--- src/rtl/mw_pkg.sv ---
// rtl/mw_pkg.sv - shared types, key indices, 7-segment patterns and BCD helper for the microwave controller
package mw_pkg;

    typedef enum logic [2:0] {
        IDLE,
        ENTRY,
        COOK,
        PAUSED,
        DONE,
        CONF_SEL,
        CONF_REC
    } state_t;

    // One resolved front-panel action per cycle, highest priority first.
    typedef enum logic [2:0] {
        ACT_NONE,
        ACT_CANCEL,
        ACT_START,
        ACT_CONF,
        ACT_RECIPE,
        ACT_DIGIT
    } action_t;

    localparam int KEY_START  = 10;
    localparam int KEY_CANCEL = 11;

    // gfedcba, active-high
    localparam logic [6:0] SEG7_0     = 7'b0111111;
    localparam logic [6:0] SEG7_1     = 7'b0000110;
    localparam logic [6:0] SEG7_2     = 7'b1011011;
    localparam logic [6:0] SEG7_3     = 7'b1001111;
    localparam logic [6:0] SEG7_4     = 7'b1100110;
    localparam logic [6:0] SEG7_5     = 7'b1101101;
    localparam logic [6:0] SEG7_6     = 7'b1111101;
    localparam logic [6:0] SEG7_7     = 7'b0000111;
    localparam logic [6:0] SEG7_8     = 7'b1111111;
    localparam logic [6:0] SEG7_9     = 7'b1101111;
    localparam logic [6:0] SEG7_BLANK = 7'b0000000;

    // Single BCD digit minus one; 0 wraps to 9 and the caller handles the borrow.
    function automatic logic [3:0] bcd_dec(input logic [3:0] d);
        return (d == 4'd0) ? 4'd9 : d - 4'd1;
    endfunction

endpackage

--- src/rtl/seg7_dec.sv ---
// rtl/seg7_dec.sv - combinational BCD to gfedcba decoder, blank for non-BCD codes
module seg7_dec
    import mw_pkg::*;
(
    input  logic [3:0] bcd,
    output logic [6:0] seg
);

    // Lookup of the display pattern for one digit.
    always_comb begin
        seg = SEG7_BLANK;
        case (bcd)
            4'd0:    seg = SEG7_0;
            4'd1:    seg = SEG7_1;
            4'd2:    seg = SEG7_2;
            4'd3:    seg = SEG7_3;
            4'd4:    seg = SEG7_4;
            4'd5:    seg = SEG7_5;
            4'd6:    seg = SEG7_6;
            4'd7:    seg = SEG7_7;
            4'd8:    seg = SEG7_8;
            4'd9:    seg = SEG7_9;
            default: seg = SEG7_BLANK;
        endcase
    end

endmodule

--- src/rtl/microwave_ctrl_param.sv ---
// rtl/microwave_ctrl_param.sv - microwave controller: keypad entry, MM:SS countdown, recipes, beep
module microwave_ctrl_param
    import mw_pkg::*;
#(
    parameter int DIGITS        = 4,
    parameter int NUM_RECIPES   = 4,
    parameter int TICKS_PER_SEC = 1000,
    parameter int BEEP_CYCLES   = 3000
)
(
    input  logic                   clk,
    input  logic                   rst,
    input  logic [11:0]            t,
    input  logic                   conf,
    input  logic [NUM_RECIPES-1:0] r,
    input  logic                   porta,
    output logic [7*DIGITS-1:0]    seg,
    output logic                   luz,
    output logic                   motor,
    output logic                   aquec,
    output logic                   som
);

    localparam int TMW = 4 * DIGITS;
    localparam int CW  = $clog2(DIGITS + 1);
    localparam int RW  = (NUM_RECIPES > 1) ? $clog2(NUM_RECIPES) : 1;
    localparam int TW  = $clog2(TICKS_PER_SEC + 1);
    localparam int BW  = $clog2(BEEP_CYCLES + 1);
    localparam logic [TW-1:0] TICK_LAST = TW'(TICKS_PER_SEC - 1);
    localparam logic [BW-1:0] BEEP_LAST = BW'(BEEP_CYCLES - 1);

    logic [11:0]            t_q, t_prev;
    logic                   conf_q, conf_prev, porta_q;
    logic [NUM_RECIPES-1:0] r_q, r_prev;
    logic [11:0]            t_edge;
    logic                   conf_edge;
    logic [NUM_RECIPES-1:0] r_edge;

    action_t                act;
    logic [3:0]             dig;
    logic [RW-1:0]          rec;

    state_t                 state, state_n;
    logic [TMW-1:0]         tm, tm_n, tm_wr, tm_dec;
    logic [CW-1:0]          cursor, cursor_n;
    logic [TW-1:0]          tick, tick_n;
    logic [BW-1:0]          beep, beep_n;
    logic [RW-1:0]          sel, sel_n;
    logic                   slot_we, can_write, borrow;
    logic [TMW-1:0]         slot [NUM_RECIPES];
    logic [7*DIGITS-1:0]    seg_w;

    assign t_edge    = t_q & ~t_prev;
    assign conf_edge = conf_q & ~conf_prev;
    assign r_edge    = r_q & ~r_prev;
    assign can_write = (cursor < CW'(DIGITS));

    // Register the panel inputs so edges are detected one cycle after a level rises.
    always_ff @(posedge clk) begin
        if (rst) begin
            t_q <= '0; t_prev <= '0; conf_q <= 1'b0; conf_prev <= 1'b0;
            r_q <= '0; r_prev <= '0; porta_q <= 1'b0;
        end else begin
            t_q <= t; t_prev <= t_q; conf_q <= conf; conf_prev <= conf_q;
            r_q <= r; r_prev <= r_q; porta_q <= porta;
        end
    end

    // Resolve simultaneous edges into a single action; lowest index wins within a group.
    always_comb begin
        act = ACT_NONE;
        dig = '0;
        rec = '0;
        for (int i = NUM_RECIPES - 1; i >= 0; i--)
            if (r_edge[i]) rec = RW'(i);
        for (int i = 9; i >= 0; i--)
            if (t_edge[i]) dig = 4'(i);
        if (t_edge[KEY_CANCEL])    act = ACT_CANCEL;
        else if (t_edge[KEY_START]) act = ACT_START;
        else if (conf_edge)         act = ACT_CONF;
        else if (|r_edge)           act = ACT_RECIPE;
        else if (|t_edge[9:0])      act = ACT_DIGIT;
    end

    // Time with the pressed digit written at the cursor position (d0 fills first).
    always_comb begin
        tm_wr = tm;
        for (int i = 0; i < DIGITS; i++)
            if (cursor == CW'(i)) tm_wr[4*i +: 4] = dig;
    end

    // One-second decrement: seconds count down as BCD; 00 seconds wraps to 59 and borrows minutes.
    always_comb begin
        tm_dec = tm;
        borrow = 1'b1;
        if (tm[7:0] != 8'h00) begin
            tm_dec[3:0] = bcd_dec(tm[3:0]);
            if (tm[3:0] == 4'd0) tm_dec[7:4] = bcd_dec(tm[7:4]);
        end else begin
            tm_dec[7:0] = 8'h59;
            for (int i = 2; i < DIGITS; i++) begin
                if (borrow) begin
                    tm_dec[4*i +: 4] = bcd_dec(tm[4*i +: 4]);
                    borrow = (tm[4*i +: 4] == 4'd0);
                end
            end
        end
    end

    // Next-state and datapath updates for the controller FSM.
    always_comb begin
        state_n  = state;
        tm_n     = tm;
        cursor_n = cursor;
        tick_n   = tick;
        beep_n   = beep;
        sel_n    = sel;
        slot_we  = 1'b0;
        case (state)
            IDLE: begin
                case (act)
                    ACT_DIGIT:  begin tm_n = TMW'(dig); cursor_n = CW'(1); state_n = ENTRY; end
                    ACT_RECIPE: begin tm_n = slot[rec]; cursor_n = CW'(DIGITS); state_n = ENTRY; end
                    ACT_CONF:   state_n = CONF_SEL;
                    default: ;
                endcase
            end
            ENTRY: begin
                case (act)
                    ACT_CANCEL: begin tm_n = '0; cursor_n = '0; state_n = IDLE; end
                    ACT_START: begin
                        if (!porta_q && tm != '0) begin
                            tick_n  = '0;
                            state_n = COOK;
                        end
                    end
                    ACT_RECIPE: begin tm_n = slot[rec]; cursor_n = CW'(DIGITS); end
                    ACT_DIGIT: begin
                        if (can_write) begin tm_n = tm_wr; cursor_n = cursor + CW'(1); end
                    end
                    default: ;
                endcase
            end
            COOK: begin
                if (act == ACT_CANCEL || porta_q) begin
                    state_n = PAUSED;
                end else if (tick == TICK_LAST) begin
                    tick_n = '0;
                    tm_n   = tm_dec;
                    if (tm_dec == '0) begin beep_n = '0; state_n = DONE; end
                end else begin
                    tick_n = tick + TW'(1);
                end
            end
            PAUSED: begin
                if (act == ACT_CANCEL) begin
                    tm_n = '0; cursor_n = '0; state_n = IDLE;
                end else if (act == ACT_START && !porta_q) begin
                    state_n = COOK;
                end
            end
            DONE: begin
                if (act == ACT_CANCEL || beep == BEEP_LAST) state_n = IDLE;
                else beep_n = beep + BW'(1);
            end
            CONF_SEL: begin
                if (act == ACT_RECIPE) begin
                    sel_n = rec; tm_n = '0; cursor_n = '0; state_n = CONF_REC;
                end else if (act != ACT_NONE) begin
                    state_n = IDLE;
                end
            end
            CONF_REC: begin
                if (act == ACT_CANCEL) begin
                    tm_n = '0; cursor_n = '0; state_n = IDLE;
                end else if (!can_write) begin
                    slot_we = 1'b1; state_n = IDLE;
                end else if (act == ACT_DIGIT) begin
                    tm_n = tm_wr; cursor_n = cursor + CW'(1);
                end
            end
            default: state_n = IDLE;
        endcase
    end

    // State, time, counters and recipe slot storage.
    always_ff @(posedge clk) begin
        if (rst) begin
            state <= IDLE; tm <= '0; cursor <= '0; tick <= '0; beep <= '0; sel <= '0;
            for (int i = 0; i < NUM_RECIPES; i++) slot[i] <= '0;
        end else begin
            state <= state_n; tm <= tm_n; cursor <= cursor_n;
            tick <= tick_n; beep <= beep_n; sel <= sel_n;
            if (slot_we) slot[sel] <= tm;
        end
    end

    for (genvar g = 0; g < DIGITS; g++) begin : g_dec
        seg7_dec u_dec (.bcd(tm[4*g +: 4]), .seg(seg_w[7*g +: 7]));
    end

    // Registered display and actuator outputs, one cycle behind the state.
    always_ff @(posedge clk) begin
        if (rst) begin
            seg <= {DIGITS{SEG7_0}}; luz <= porta; motor <= 1'b0; aquec <= 1'b0; som <= 1'b0;
        end else begin
            seg   <= seg_w;
            luz   <= (state == COOK) || porta;
            motor <= (state == COOK);
            aquec <= (state == COOK);
            som   <= (state == DONE);
        end
    end

endmodule

--- config.mk ---
export PLATFORM = asap7
export DESIGN_NAME = microwave_ctrl_param
export DESIGN_NICKNAME = d
export VERILOG_FILES = /design/src/rtl/mw_pkg.sv /design/src/rtl/seg7_dec.sv /design/src/rtl/microwave_ctrl_param.sv
export SDC_FILE = /design/constraint.sdc
export NUM_CORES = 1
export LEC_CHECK = 0
export ABC_AREA = 1
export BUFFER_PORTS_ARGS = -buffer_cell BUFx2_ASAP7_75t_R
export CELL_PAD_IN_SITES_DETAIL_PLACEMENT = 0
export CELL_PAD_IN_SITES_GLOBAL_PLACEMENT = 1
export CORE_UTILIZATION = 45
export CORNER = WC
export DETAILED_ROUTE_END_ITERATION = 6
export GPL_ROUTABILITY_DRIVEN = 0
export PLACE_DENSITY = 0.75
export SETUP_SLACK_MARGIN = 5.0
export SLEW_MARGIN = 30
export SYNTH_ARGS = -nofsm -noshare
export SYNTH_HDL_FRONTEND = slang
export SYNTH_SLANG_ARGS = --single-unit
--- constraint.sdc ---
# times in ps, capacitances in fF
create_clock -name clk -period 1520 [get_ports clk]
set_input_delay 152 -clock clk [delete_from_list [all_inputs] [get_ports clk]]
set_output_delay 152 -clock clk [all_outputs]
set_load 2 [all_outputs]
==> results of run 1 <==
cell type report:
| class | count | area [um^2] | area share |
|---|---|---|---|
| Inverter | 213 | 9.65 | 0.0603 |
| Clock buffer | 22 | 4.68 | 0.0292 |
| Clock inverter | 10 | 2.30 | 0.0144 |
| Tap cell | 134 | 3.91 | 0.0244 |
| Timing Repair Buffer | 66 | 5.28 | 0.0330 |
| Multi-Input combinational cell | 792 | 82.9 | 0.518 |
| Sequential cell | 176 | 51.3 | 0.321 |
per-stage QoR:
stage,instance area [um^2],hold WS (ps),setup slack (ps),utilization
finish,160,51.6,821,0.488
global route,160,40.1,794,0.488
CTS,160,45.5,821,0.487
detailed placement,153,80.5,825,0.465
global placement,152,79.0,833,0.463
floorplan,149,78.2,996,-
worst reg2reg max path, delay by kind of cell (launching register included):
kind            cells  stage delay [ps]
compound gates      4              139
buf+inv             4              313
flops               1               90
simple gates        6              133
metal layers:
metal | vias up | share of wire | GRT usage
M7 | - | 0 | 0
M6 | 0 | 0 | 0
M5 | 0 | 0.016 | 0.0178
M4 | 43 | 0.060 | 0.0210
M3 | 337 | 0.49 | 0.175
M2 | 5319 | 0.43 | 0.210
M1 | 4052 | - | -
sequential cells by signal (all words and copies together), names as in the netlist, 10 cells and up:
name	flops
seg	28
beep	12
t_prev	12
tick	10
tm	16
slot	64
t_q	12
worst paths after layout:
check / start / endpoint / slack (ps) / cells past startpoint
setup reg to reg: r_q[2]$_SDFF_PP0_ / tm[12]$_SDFFE_PP0P_ / 821 / 14
hold / removal: conf / conf_q$_SDFF_PP0_ / 52 / 2
setup / recovery: r_q[2]$_SDFF_PP0_ / tm[12]$_SDFFE_PP0P_ / 821 / 14
hold reg to reg: t_q[8]$_SDFF_PP0_ / t_prev[8]$_SDFF_PP0_ / 71 / 1
cells in the final DEF, fill, tap and decap left out, types with 2 or more instances in the layout:
master          n
AOI22x1         4
INVx2          19
OA211x2         3
NAND2x2        17
AOI211x1        5
XOR2x2         12
DFFHQNx1      176
BUFx6f          3
BUFx24          2
OA21x2         26
NAND2x1       110
INVx1         192
AO221x1         2
NOR2x2         21
BUFx3           5
NOR2x1        124
AND3x2          4
AOI21x1        64
NAND3x1        12
INVx6           5
AO22x1         65
AND2x4          6
BUFx4f          3
NOR3x1          8
AND4x1          4
AO21x1        119
OAI21x1        79
OR3x1          10
BUFx10         18
BUFx2          56
AND2x2         51
INVx3           2
AND3x1         41
CKINVDCx6p67    4
kinds of logic (layout without fill, tap and decap cells):
group | count (synthesis) | count (layout)
and+or+nand+nor | 411 | 411
AOI/OAI and AO/OA | 369 | 369
buffers and inverters | 272 | 311
DFF | 176 | 176
xor gates and xnor gates | 12 | 12
power by group through the flow:
stage               logic, mW  clock network, mW  registers [mW]
floorplan               0.220                  0           0.143
global placement        0.231                  0           0.154
detailed placement      0.233                  0           0.154
CTS                     0.234              0.102           0.150
global route            0.246              0.106           0.152
finish                  0.233              0.101           0.150
==> summary.md, run 1 <==
| Metric | Value |
|---|---|
| Clock sink count | 176 |
| Peak VDD IR | 1100 uV |
| Inserted Clock Buffers | 17 |
| Width of the die | 20.2 um |
| Share of cells above drive strength 1 | 0.203 |
| Crit share post-route | 0.460 |
| # rows | between 60 and 70 |
| Total net switching power | 203 uW |
| Clk buf depth | 2 |
| Flops & latches, synth | 176 |
| Fraction of registers with async set/reset | 0 |
| Worst EP arrival | 804 ps |
| TNS Setup | 0 ps |
| Worst path max stage delay | 104 ps |
| Final Skew | 10.5 ps |
| Nature of the critical path startpoint | flip-flop |
| WL per Instance | a little over 2 um |
| Root Driver | BUFx4 |
| Syn_area_per_cell | around 0.12 um^2 |
| DRC Markers | 0 |
| Io pins | 52 |
| Final worst path period need | approximately 700 ps |
| Initial cell density of the core | 0.454 |
| Non-Filler Instances | around 1400 |
| M3 Wirelength | between 1 and 1.5 mm |
| Grt ovf | 0 |
| Skew-Pair Late Insertion Delay | 131 ps |
| Clk network pwr share | 0.208 |
| Combinational Power Share | 0.481 |
| Adder-Cell Fraction of Synth Area | 0 |
| Leading area contributor after synthesis | DFFHQNx1 |
| Largest net degree at the start of global routing | 40 |
| # resized after CTS | 0 |
| Kind of critical path | flip-flop to flip-flop |
| Final wirelength | between 2 and 3 mm |
| Largest family of logic cells by synthesized area | compound AO/OA/AOI/OAI gates |
| Syn_nets | around 1300 |
| Outcome | finished, final reports clean |
| Fill cells | about 1800 |
| CTS clk-pin slew, worst paths | 28 ps |
| Cells after Synth | approximately 1200 |
| Core Region | 328 um^2 |
| Depth of the CTS H-tree | 4 |
| Final Max Slew Viols | 0 |
| All-layer global routing usage | 0.0871 |
| Most common library cells after synthesis | INVx1 (193), DFFHQNx1 (176), NOR2x1 (124) |
| Worst slew pin tran | between 200 and 250 ps |
| Wl on M2 | between 1 and 1.5 mm |
| Hold Vio Cnt, Final | 0 |
| Fraction of the mapped netlist area in simple logic gates | 0.271 |
| Synth Cell Area | around 150 um^2 |
| Setup crit end kind | flip-flop |
| Final setup fails | 0 |
| Critical Path RT | 1624 ps |
| N_diodes | 0 |
| Maxcap violations | 0 |
| Fmax | 1.43 GHz |
| Most common cell in the synthesized netlist | INVx1 |
| Switching Share | 0.419 |
| Compound-gate portion of the synthesized area | 0.273 |
| Part of the power in registers | 0.310 |
| Synth area leaders | DFFHQNx1 (34%), NOR2x1 (7.3%), AO21x1 (7.0%), NAND2x1 (6.5%), OAI21x1 (6.2%) |
| P per Cell Area | 3030 nW/um^2 |
| Yosys Warn Count | 1 |
| Vias in the first global route | 8938 |
| Worst-path cell chain | INVx2, NAND2x2, AOI21x1, NOR2x1, BUFx2, INVx1, BUFx2, AO21x1, AO21x1, NAND2x1, AOI21x1, NAND2x1, NOR2x1, NOR2x2 |
| Synth unique cells | 34 |
| XOR/XNOR share of the synthesized area | 0.0129 |
| Slew margin rel. | 0.327 |
| Post-CTS Setup Bufs | 0 |
| Iteration count of the initial detailed-routing pass | 4 |
| Port Buffers | 51 |
| CP max FO | 34 |
| DR WL M4 | 172 um |
| Overall Power | a little under 500 uW |
| CTS tree | done |
| # placed instances | roughly 1400 |
| P&R area growth vs syn | 7.38% |
| Global-route wire length before repair | between 4 and 5 mm |
| Worst min path class | primary input to flip-flop |
| Post-synth top area share | 0.344 |
| Via Count | between 9000 and 10000 |
| Buf+Inv Stages, Crit Path | 4 |
| CP max stage cell | BUFx2 |
| Dpl hpwl | 2.08 mm |
| # nets final | around 1300 |
| Via density | 6.90 |
| Power Internal | 280 uW |
| DRT iter0 DRCs | 208 |
| DIE HEIGHT | 20.2 um |
| Die ar. | roughly 410 um^2 |
| Antenna viol nets, final | 0 |
| Crit-path leading delay family | buffers and inverters |
| # hold bufs at CTS | 0 |
| Leak Pwr | between 1500 and 2000 nW |
| Synth Flop Type | DFFHQNx1 |
| Register area share after synthesis | 0.344 |
| Unrepaired setup endpoints after global routing | no |
Note: power is estimated with default switching activity, not from simulation.
==> inputs of run 2 (changes only) <==
Settings changed: ABC_AREA 1 to 0, CORE_UTILIZATION 45 to 44, PLACE_DENSITY 0.75 to 0.77.
Clock period 1520 ps to 595 ps, I/O delays scaled along.
==> run 2 against run 1 <==
Effect of this change:
- register-to-register slack worse by 800 ps
- clock power increased by 140%
- clock skew shrank 2.4 ps
- sequential power rose by 130%
- routed wire length increased by 2.4%
- cell count shrank 5.7%
- die area shrank 4.7%
- sequential cell count unchanged
==> summary.md, run 2 <==
| Metric | Value |
|---|---|
| # nets final | 1209 (was 1286) |
| Synth Flop Type | DFFHQNx1 (unchanged) |
| Flops & latches, synth | 176 (unchanged) |
| Nature of the critical path startpoint | flip-flop (unchanged) |
| N_diodes | 0 (unchanged) |
| Final worst path period need | 571 ps (was 699 ps) |
| Io pins | 52 (unchanged) |
| Max reg flops | 64 (unchanged) |
| Clock sink count | 176 (unchanged) |
| Fmax | 1.75 GHz (was 1.43 GHz) |
| Synth unique cells | 42 (was 34) |
| Maxcap violations | 0 (unchanged) |
| Leading area contributor after synthesis | DFFHQNx1 (unchanged) |
| DRC Markers | 0 (unchanged) |
| P&R area growth vs syn | 10.3% (was 7.38%) |
| Unrepaired setup endpoints after global routing | yes (was no) |
| Setup WS pre-CTS | 18.3 ps (was 825 ps) |
| Worst min path class | primary input to flip-flop (unchanged) |
| CP max stage cell | DFFHQNx1 (was BUFx2) |
| CP max FO | 12 (was 34) |
| Post-synth top area share | 0.372 (was 0.344) |
| Grt ovf | 0 (unchanged) |
| Cell Area, Placed | 143 um^2 (was 153 um^2) |
| Biggest regs | slot (64), seg (28), tm (16) (unchanged) |
| All-layer global routing usage | 0.0929 (was 0.0871) |
| Syn_area_per_cell | 0.124 um^2 (was 0.120 um^2) |
| Register area share after synthesis | 0.372 (was 0.344) |
| Crit share post-route | 0.960 (was 0.460) |
| # placed instances | 1261 (was 1379) |
| Vias in the first global route | 9175 (was 8938) |
| Final worst slack | 23.7 ps (was 821 ps) |
| Via density | 7.59 (was 6.90) |
| Initial cell density of the core | 0.446 (was 0.454) |
| Antenna viol nets, final | 0 (unchanged) |
| Synth Cell Area | 138 um^2 (was 149 um^2) |
| CTS clk-pin slew, worst paths | 27 ps (was 28 ps) |
| # rows | 65 (was 67) |
| Kind of critical path | flip-flop to flip-flop (unchanged) |
| Depth of the CTS H-tree | 4 (unchanged) |
| Hold Vio Cnt, Final | 0 (unchanged) |
| CTS tree | done (unchanged) |
| Inserted Clock Buffers | 17 (unchanged) |
| Core Region | 310 um^2 (was 328 um^2) |
| Global-route wire length before repair | 4.61 mm (was 4.53 mm) |
| DIE HEIGHT | 19.7 um (was 20.2 um) |
| Largest net degree at the start of global routing | 66 (was 40) |
| Share of cells above drive strength 1 | 0.329 (was 0.203) |
| P per Cell Area | 6480 nW/um^2 (was 3030 nW/um^2) |
| Port Buffers | 51 (unchanged) |
| Syn_nets | 1130 (was 1260) |
| Peak VDD IR | 2060 uV (was 1100 uV) |
| Largest Register | slot (unchanged) |
| Worst-path cell chain | AND3x1, AND4x1, AO21x1, AND5x1, AND3x1, OR3x1, BUFx3, OAI22x1, AO21x1 (was INVx2, NAND2x2, AOI21x1, NOR2x1, BUFx2, INVx1, BUFx2, AO21x1, AO21x1, NAND2x1, AOI21x1, NAND2x1, NOR2x1, NOR2x2) |
| Final setup fails | 0 (unchanged) |
| Most common library cells after synthesis | DFFHQNx1 (176), INVx1 (120), AO21x1 (95) (was INVx1 (193), DFFHQNx1 (176), NOR2x1 (124)) |
| Leak Pwr | 1900 nW (was 1830 nW) |
| Final instance area | 152 um^2 (was 160 um^2) |
| Width of the die | 19.7 um (was 20.2 um) |
| Final core utilization | 0.491 (was 0.488) |
| Synth area leaders | DFFHQNx1 (37%), AO21x1 (6.0%), OAI21x1 (5.8%), OR3x1 (4.8%), NAND2x1 (4.7%) (was DFFHQNx1 (34%), NOR2x1 (7.3%), AO21x1 (7.0%), NAND2x1 (6.5%), OAI21x1 (6.2%)) |
| Non-Filler Instances | 1332 (was 1413) |
| Critical Path RT | 714 ps (was 1624 ps) |
| Worst slew pin tran | 222 ps (was 215 ps) |
| Setup crit end kind | flip-flop (unchanged) |
| Final Skew | 8.12 ps (was 10.5 ps) |
| Cells after Synth | 1110 (was 1240) |
| Final Max Slew Viols | 0 (unchanged) |
| Overall Power | 987 uW (was 485 uW) |
| Min Hold Slack | 11.2 ps (was 51.6 ps) |
| WL per Instance | 2.19 um (was 2.02 um) |
| Die ar. | 389 um^2 (was 408 um^2) |
| Commonest non-fill, non-tap cell in the layout | DFFHQNx1 (was INVx1) |
| Iteration count of the initial detailed-routing pass | 4 (unchanged) |
| DRT iter0 DRCs | 288 (was 208) |
| Slew margin rel. | 0.308 (was 0.327) |
| Worst path max stage delay | 117 ps (was 104 ps) |
| Skew-Pair Late Insertion Delay | 128 ps (was 131 ps) |
| Outcome | finished, final reports clean (unchanged) |
| Most frequent cells in the layout | DFFHQNx1 (176), BUFx2 (140), INVx1 (119) (was INVx1 (192), DFFHQNx1 (176), NOR2x1 (124)) |
| Fill cells | 1612 (was 1755) |
| Final wirelength | 2.92 mm (was 2.85 mm) |
| Post-CTS Setup Bufs | 0 (unchanged) |
| Yosys Warn Count | 1 (unchanged) |
| Clk buf depth | 2 (unchanged) |
| Root Driver | BUFx4 (unchanged) |
| Dpl hpwl | 2.04 mm (was 2.08 mm) |
| Worst EP arrival | 690 ps (was 804 ps) |
| Most common cell in the synthesized netlist | DFFHQNx1 (was INVx1) |
| Fraction of registers with async set/reset | 0 (unchanged) |
| TNS Setup | 0 ps (unchanged) |
| Via Count | 10100 (was 9751) |
==> run 2: changes by cell type after synthesis, sizes merged, moves of 17 or more <==
cell   before  now
BUF        59   98
NAND2     127   74
OA211       3   54
INV       213  121
AND3       45   28
NOR2      145   45
OR2         0   34
OR4         1   20
AOI21      64   18
OA21       26   49
AO21      119   95
AO22       65    7
OR3        10   75
==> run 2: path summary, 6_finish.rpt <==
check / cells after the start / from / end / slack (ps)
setup / recovery: 9 / tm[10]$_SDFFE_PP0P_ / beep[2]$_SDFFE_PP0P_ / 24
hold / removal: 4 / r[0] / r_q[0]$_SDFF_PP0_ / 11
setup reg to reg: 9 / tm[10]$_SDFFE_PP0P_ / beep[2]$_SDFFE_PP0P_ / 24
hold reg to reg: 1 / t_q[7]$_SDFF_PP0_ / t_prev[7]$_SDFF_PP0_ / 73
==> run 2: layout make-up <==
type | instances | area, um^2 | share of cell area
clock buffers | 21 | 4.29 | 0.0281
clock inverters | 11 | 1.72 | 0.0113
inverters | 121 | 5.32 | 0.0349
multi-input cells | 715 | 73.8 | 0.484
flip-flops and latches | 176 | 51.3 | 0.337
well taps | 130 | 3.79 | 0.0249
repair buffers | 158 | 12.1 | 0.0793
==> run 2: cells by family after synthesis <==
group	count (synthesis)	synth area share
AOI/OAI and AO/OA	356	0.294
and+or+nand+nor	351	0.231
buffers and inverters	219	0.0942
DFF	176	0.372
xor gates and xnor gates	8	0.00929
==> run 2: per-layer routing <==
metal	vias up	wire, um	GRT usage
M3	519	1440	0.189
M2	5537	1150	0.218
M7	-	0	0
M6	0	0	0
M1	3993	-	-
M4	61	264	0.0211
M5	0	69	0.0225
==> run 2: repair_timing <==
| action | CTS | global route |
|---|---|---|
| gates resized for setup | 0 | 3 |
| endpoints found under the hold margin | 35 | 0 |
| hold buffers | 37 | 0 |
| setup endpoints to repair | 0 | 16 |
==> run 2: power breakdown <==
part           internal [mW]  total (mW)  switching [mW]  leakage [nW]
sequential             0.332       0.351          0.0192           478
clock                  0.127       0.238           0.110           107
combinational          0.182       0.398           0.214          1310
==> run 2: critical path, delay by kind of cell, from the launching register on <==
| family | cells | cell delay [ps] |
|---|---|---|
| AOI/OAI and AO/OA | 3 | 99 |
| buffers and inverters | 1 | 48 |
| DFF | 1 | 117 |
| and+or+nand+nor | 5 | 296 |
==> inputs of run 3 (changes only) <==
Settings changed: CORE_UTILIZATION 44 to 45, PLACE_DENSITY 0.77 to 0.75.
Clock period 595 ps to 640 ps, I/O delays scaled along.
==> run 3 against run 2 <==
Effect of this change:
- routed wire length down 0.45%
- first-iteration DRC count down 18%
- global-route usage about the same
- die area down 2.0%
- worst setup slack worse by 0.97 ps
- clock skew up 0.26 ps
- via count down 1.5%
- core utilization up 0.90 points
- non-clock buffer count down 16
- power down 7.2%
- largest cell class unchanged
==> summary.md, run 3 (same netlist as run 2, synthesis figures left out) <==
| Metric | Value |
|---|---|
| DRC Markers | 0 (unchanged) |
| Combinational Power Share | 0.397 (was 0.403) |
| # hold bufs at CTS | 37 (unchanged) |
| CP max FO | 13 (was 12) |
| # nets final | 1193 (was 1209) |
| Antenna viol nets, final | 0 (unchanged) |
| Most frequent cells in the layout | DFFHQNx1 (176), BUFx2 (132), INVx1 (119) (was DFFHQNx1 (176), BUFx2 (140), INVx1 (119)) |
| Worst min path class | primary input to flip-flop (unchanged) |
| Io pins | 52 (unchanged) |
| Initial cell density of the core | 0.458 (was 0.446) |
| Largest Register | slot (unchanged) |
| Width of the die | 19.5 um (was 19.7 um) |
| Final setup fails | 0 (unchanged) |
| Part of the power in registers | 0.360 (was 0.356) |
| Iteration count of the initial detailed-routing pass | 4 (unchanged) |
| All-layer global routing usage | 0.0929 (about the same) |
| P per Cell Area | 6070 nW/um^2 (was 6480 nW/um^2) |
| Depth of the CTS H-tree | 4 (unchanged) |
| Share of cells above drive strength 1 | 0.320 (was 0.329) |
| Clk network pwr share | 0.243 (was 0.241) |
| Final wirelength | 2.91 mm (was 2.92 mm) |
| Total net switching power | 310 uW (was 344 uW) |
| TNS Setup | 0 ps (unchanged) |
| Crit share post-route | 0.964 (was 0.960) |
| # resized after CTS | 0 (unchanged) |
| DIE HEIGHT | 19.5 um (was 19.7 um) |
| Commonest non-fill, non-tap cell in the layout | DFFHQNx1 (unchanged) |
| Inserted Clock Buffers | 17 (unchanged) |
| Kind of critical path | flip-flop to flip-flop (unchanged) |
| Leak Pwr | 1880 nW (was 1900 nW) |
| Worst slew pin tran | 206 ps (was 222 ps) |
| Biggest regs | slot (64), seg (28), tm (16) (unchanged) |
| # rows | 64 (was 65) |
| Root Driver | BUFx4 (unchanged) |
| WL per Instance | 2.21 um (was 2.19 um) |
| Global-route wire length before repair | 4.55 mm (was 4.61 mm) |
| CTS clk-pin slew, worst paths | 24 ps (was 27 ps) |
| Post-CTS Setup Bufs | 0 (unchanged) |
| Overall Power | 916 uW (was 987 uW) |
| Fmax | 1.62 GHz (was 1.75 GHz) |
| Nature of the critical path startpoint | flip-flop (unchanged) |
| Via density | 7.58 (was 7.59) |
| Maxcap violations | 0 (unchanged) |
| Core Region | 301 um^2 (was 310 um^2) |
| Grt ovf | 0 (unchanged) |
| Via Count | 9958 (was 10100) |
| Max reg flops | 64 (unchanged) |
| Slew margin rel. | 0.357 (was 0.308) |
| Skew-Pair Late Insertion Delay | 129 ps (was 128 ps) |
| Switching Share | 0.338 (was 0.349) |
| Final Skew | 8.38 ps (was 8.12 ps) |
| CTS tree | done (unchanged) |
| DRT iter0 DRCs | 236 (was 288) |
| Setup crit end kind | flip-flop (unchanged) |
| N_diodes | 0 (unchanged) |
| Peak VDD IR | 1930 uV (was 2060 uV) |
| P&R area growth vs syn | 9.22% (was 10.3%) |
| Port Buffers | 51 (unchanged) |
| Largest net degree at the start of global routing | 48 (was 66) |
| Dpl hpwl | 2.04 mm (about the same) |
| Critical Path RT | 746 ps (was 714 ps) |
| Final worst path period need | 617 ps (was 571 ps) |
| Die ar. | 381 um^2 (was 389 um^2) |
| Unrepaired setup endpoints after global routing | no (was yes) |
| Clock sink count | 176 (unchanged) |
| Outcome | finished, final reports clean (unchanged) |
| Clk buf depth | 2 (unchanged) |
| Final Max Slew Viols | 0 (unchanged) |
| Vias in the first global route | 8979 (was 9175) |
| Worst EP arrival | 724 ps (was 690 ps) |
| Power Internal | 604 uW (was 641 uW) |
| Hold Vio Cnt, Final | 0 (unchanged) |
[run 3: metrics by stage]
stage / hold WS [ps] / std cells / worst slack (ps) / cell area [um^2] / util
4_1_cts: 10.7 / 1310 / 30.4 / 150 / 0.498
2_1_floorplan: 72.8 / 1110 / 61.8 / 138 / -
3_3_place_gp: 75.2 / 1241 / 36.0 / 142 / 0.470
5_1_grt: 6.92 / 1314 / 8.51 / 151 / 0.500
6_report: 16.9 / 1314 / 22.8 / 151 / 0.500
3_5_place_dp: 76.3 / 1241 / 30.9 / 142 / 0.470
[run 3: path summary, 6_finish.rpt]
path	start	endpoint	slack, ps	cells past startpoint
worst max-delay path	tick[6]$_SDFFE_PP0P_	tm[5]$_SDFFE_PP0P_	23	8
worst max register to register	tick[6]$_SDFFE_PP0P_	tm[5]$_SDFFE_PP0P_	23	8
worst min register to register	t_q[4]$_SDFF_PP0_	t_prev[4]$_SDFF_PP0_	74	1
worst min-delay path	conf	conf_q$_SDFF_PP0_	17	4
[run 3: area by class of cell]
| cell class | count | area (um^2) |
|---|---|---|
| clock inverters | 6 | 0.467 |
| flip-flops and latches | 176 | 51.3 |
| inverters | 121 | 5.32 |
| clock buffers | 26 | 5.02 |
| repair buffers | 142 | 11.2 |
| well taps | 128 | 3.73 |
| multi-input cells | 715 | 73.8 |
| fillers | 1567 | 151 |
[run 3: worst max-delay path: stages (launching register included)]
cell and delay [ps]:
DFFHQNx1 96, OR4x1 75, OR5x1 86, OR2x2 42
AO221x1 52, OR3x1 100, BUFx2 73, NAND2x1 22
OA211x2 43
[run 3: power groups by stage]
| stage | clock (mW) | combinational, mW | sequential (mW) |
|---|---|---|---|
| 3_3_place_gp | 0 | 0.357 | 0.339 |
| 5_1_grt | 0.234 | 0.379 | 0.331 |
| 4_1_cts | 0.226 | 0.360 | 0.329 |
| 3_5_place_dp | 0 | 0.357 | 0.338 |
| 2_1_floorplan | 0 | 0.324 | 0.330 |
| 6_report | 0.223 | 0.363 | 0.330 |
[run 3: metal layers]
metal	part of all wire	vias up	global-route usage	wire, um
M1	-	3961	-	-
M2	0.41	5436	0.222	1200
M3	0.50	493	0.189	1440
M4	0.072	66	0.0181	209
M5	0.020	2	0.0211	58
M6	0	0	0	0
M7	0	-	0	0
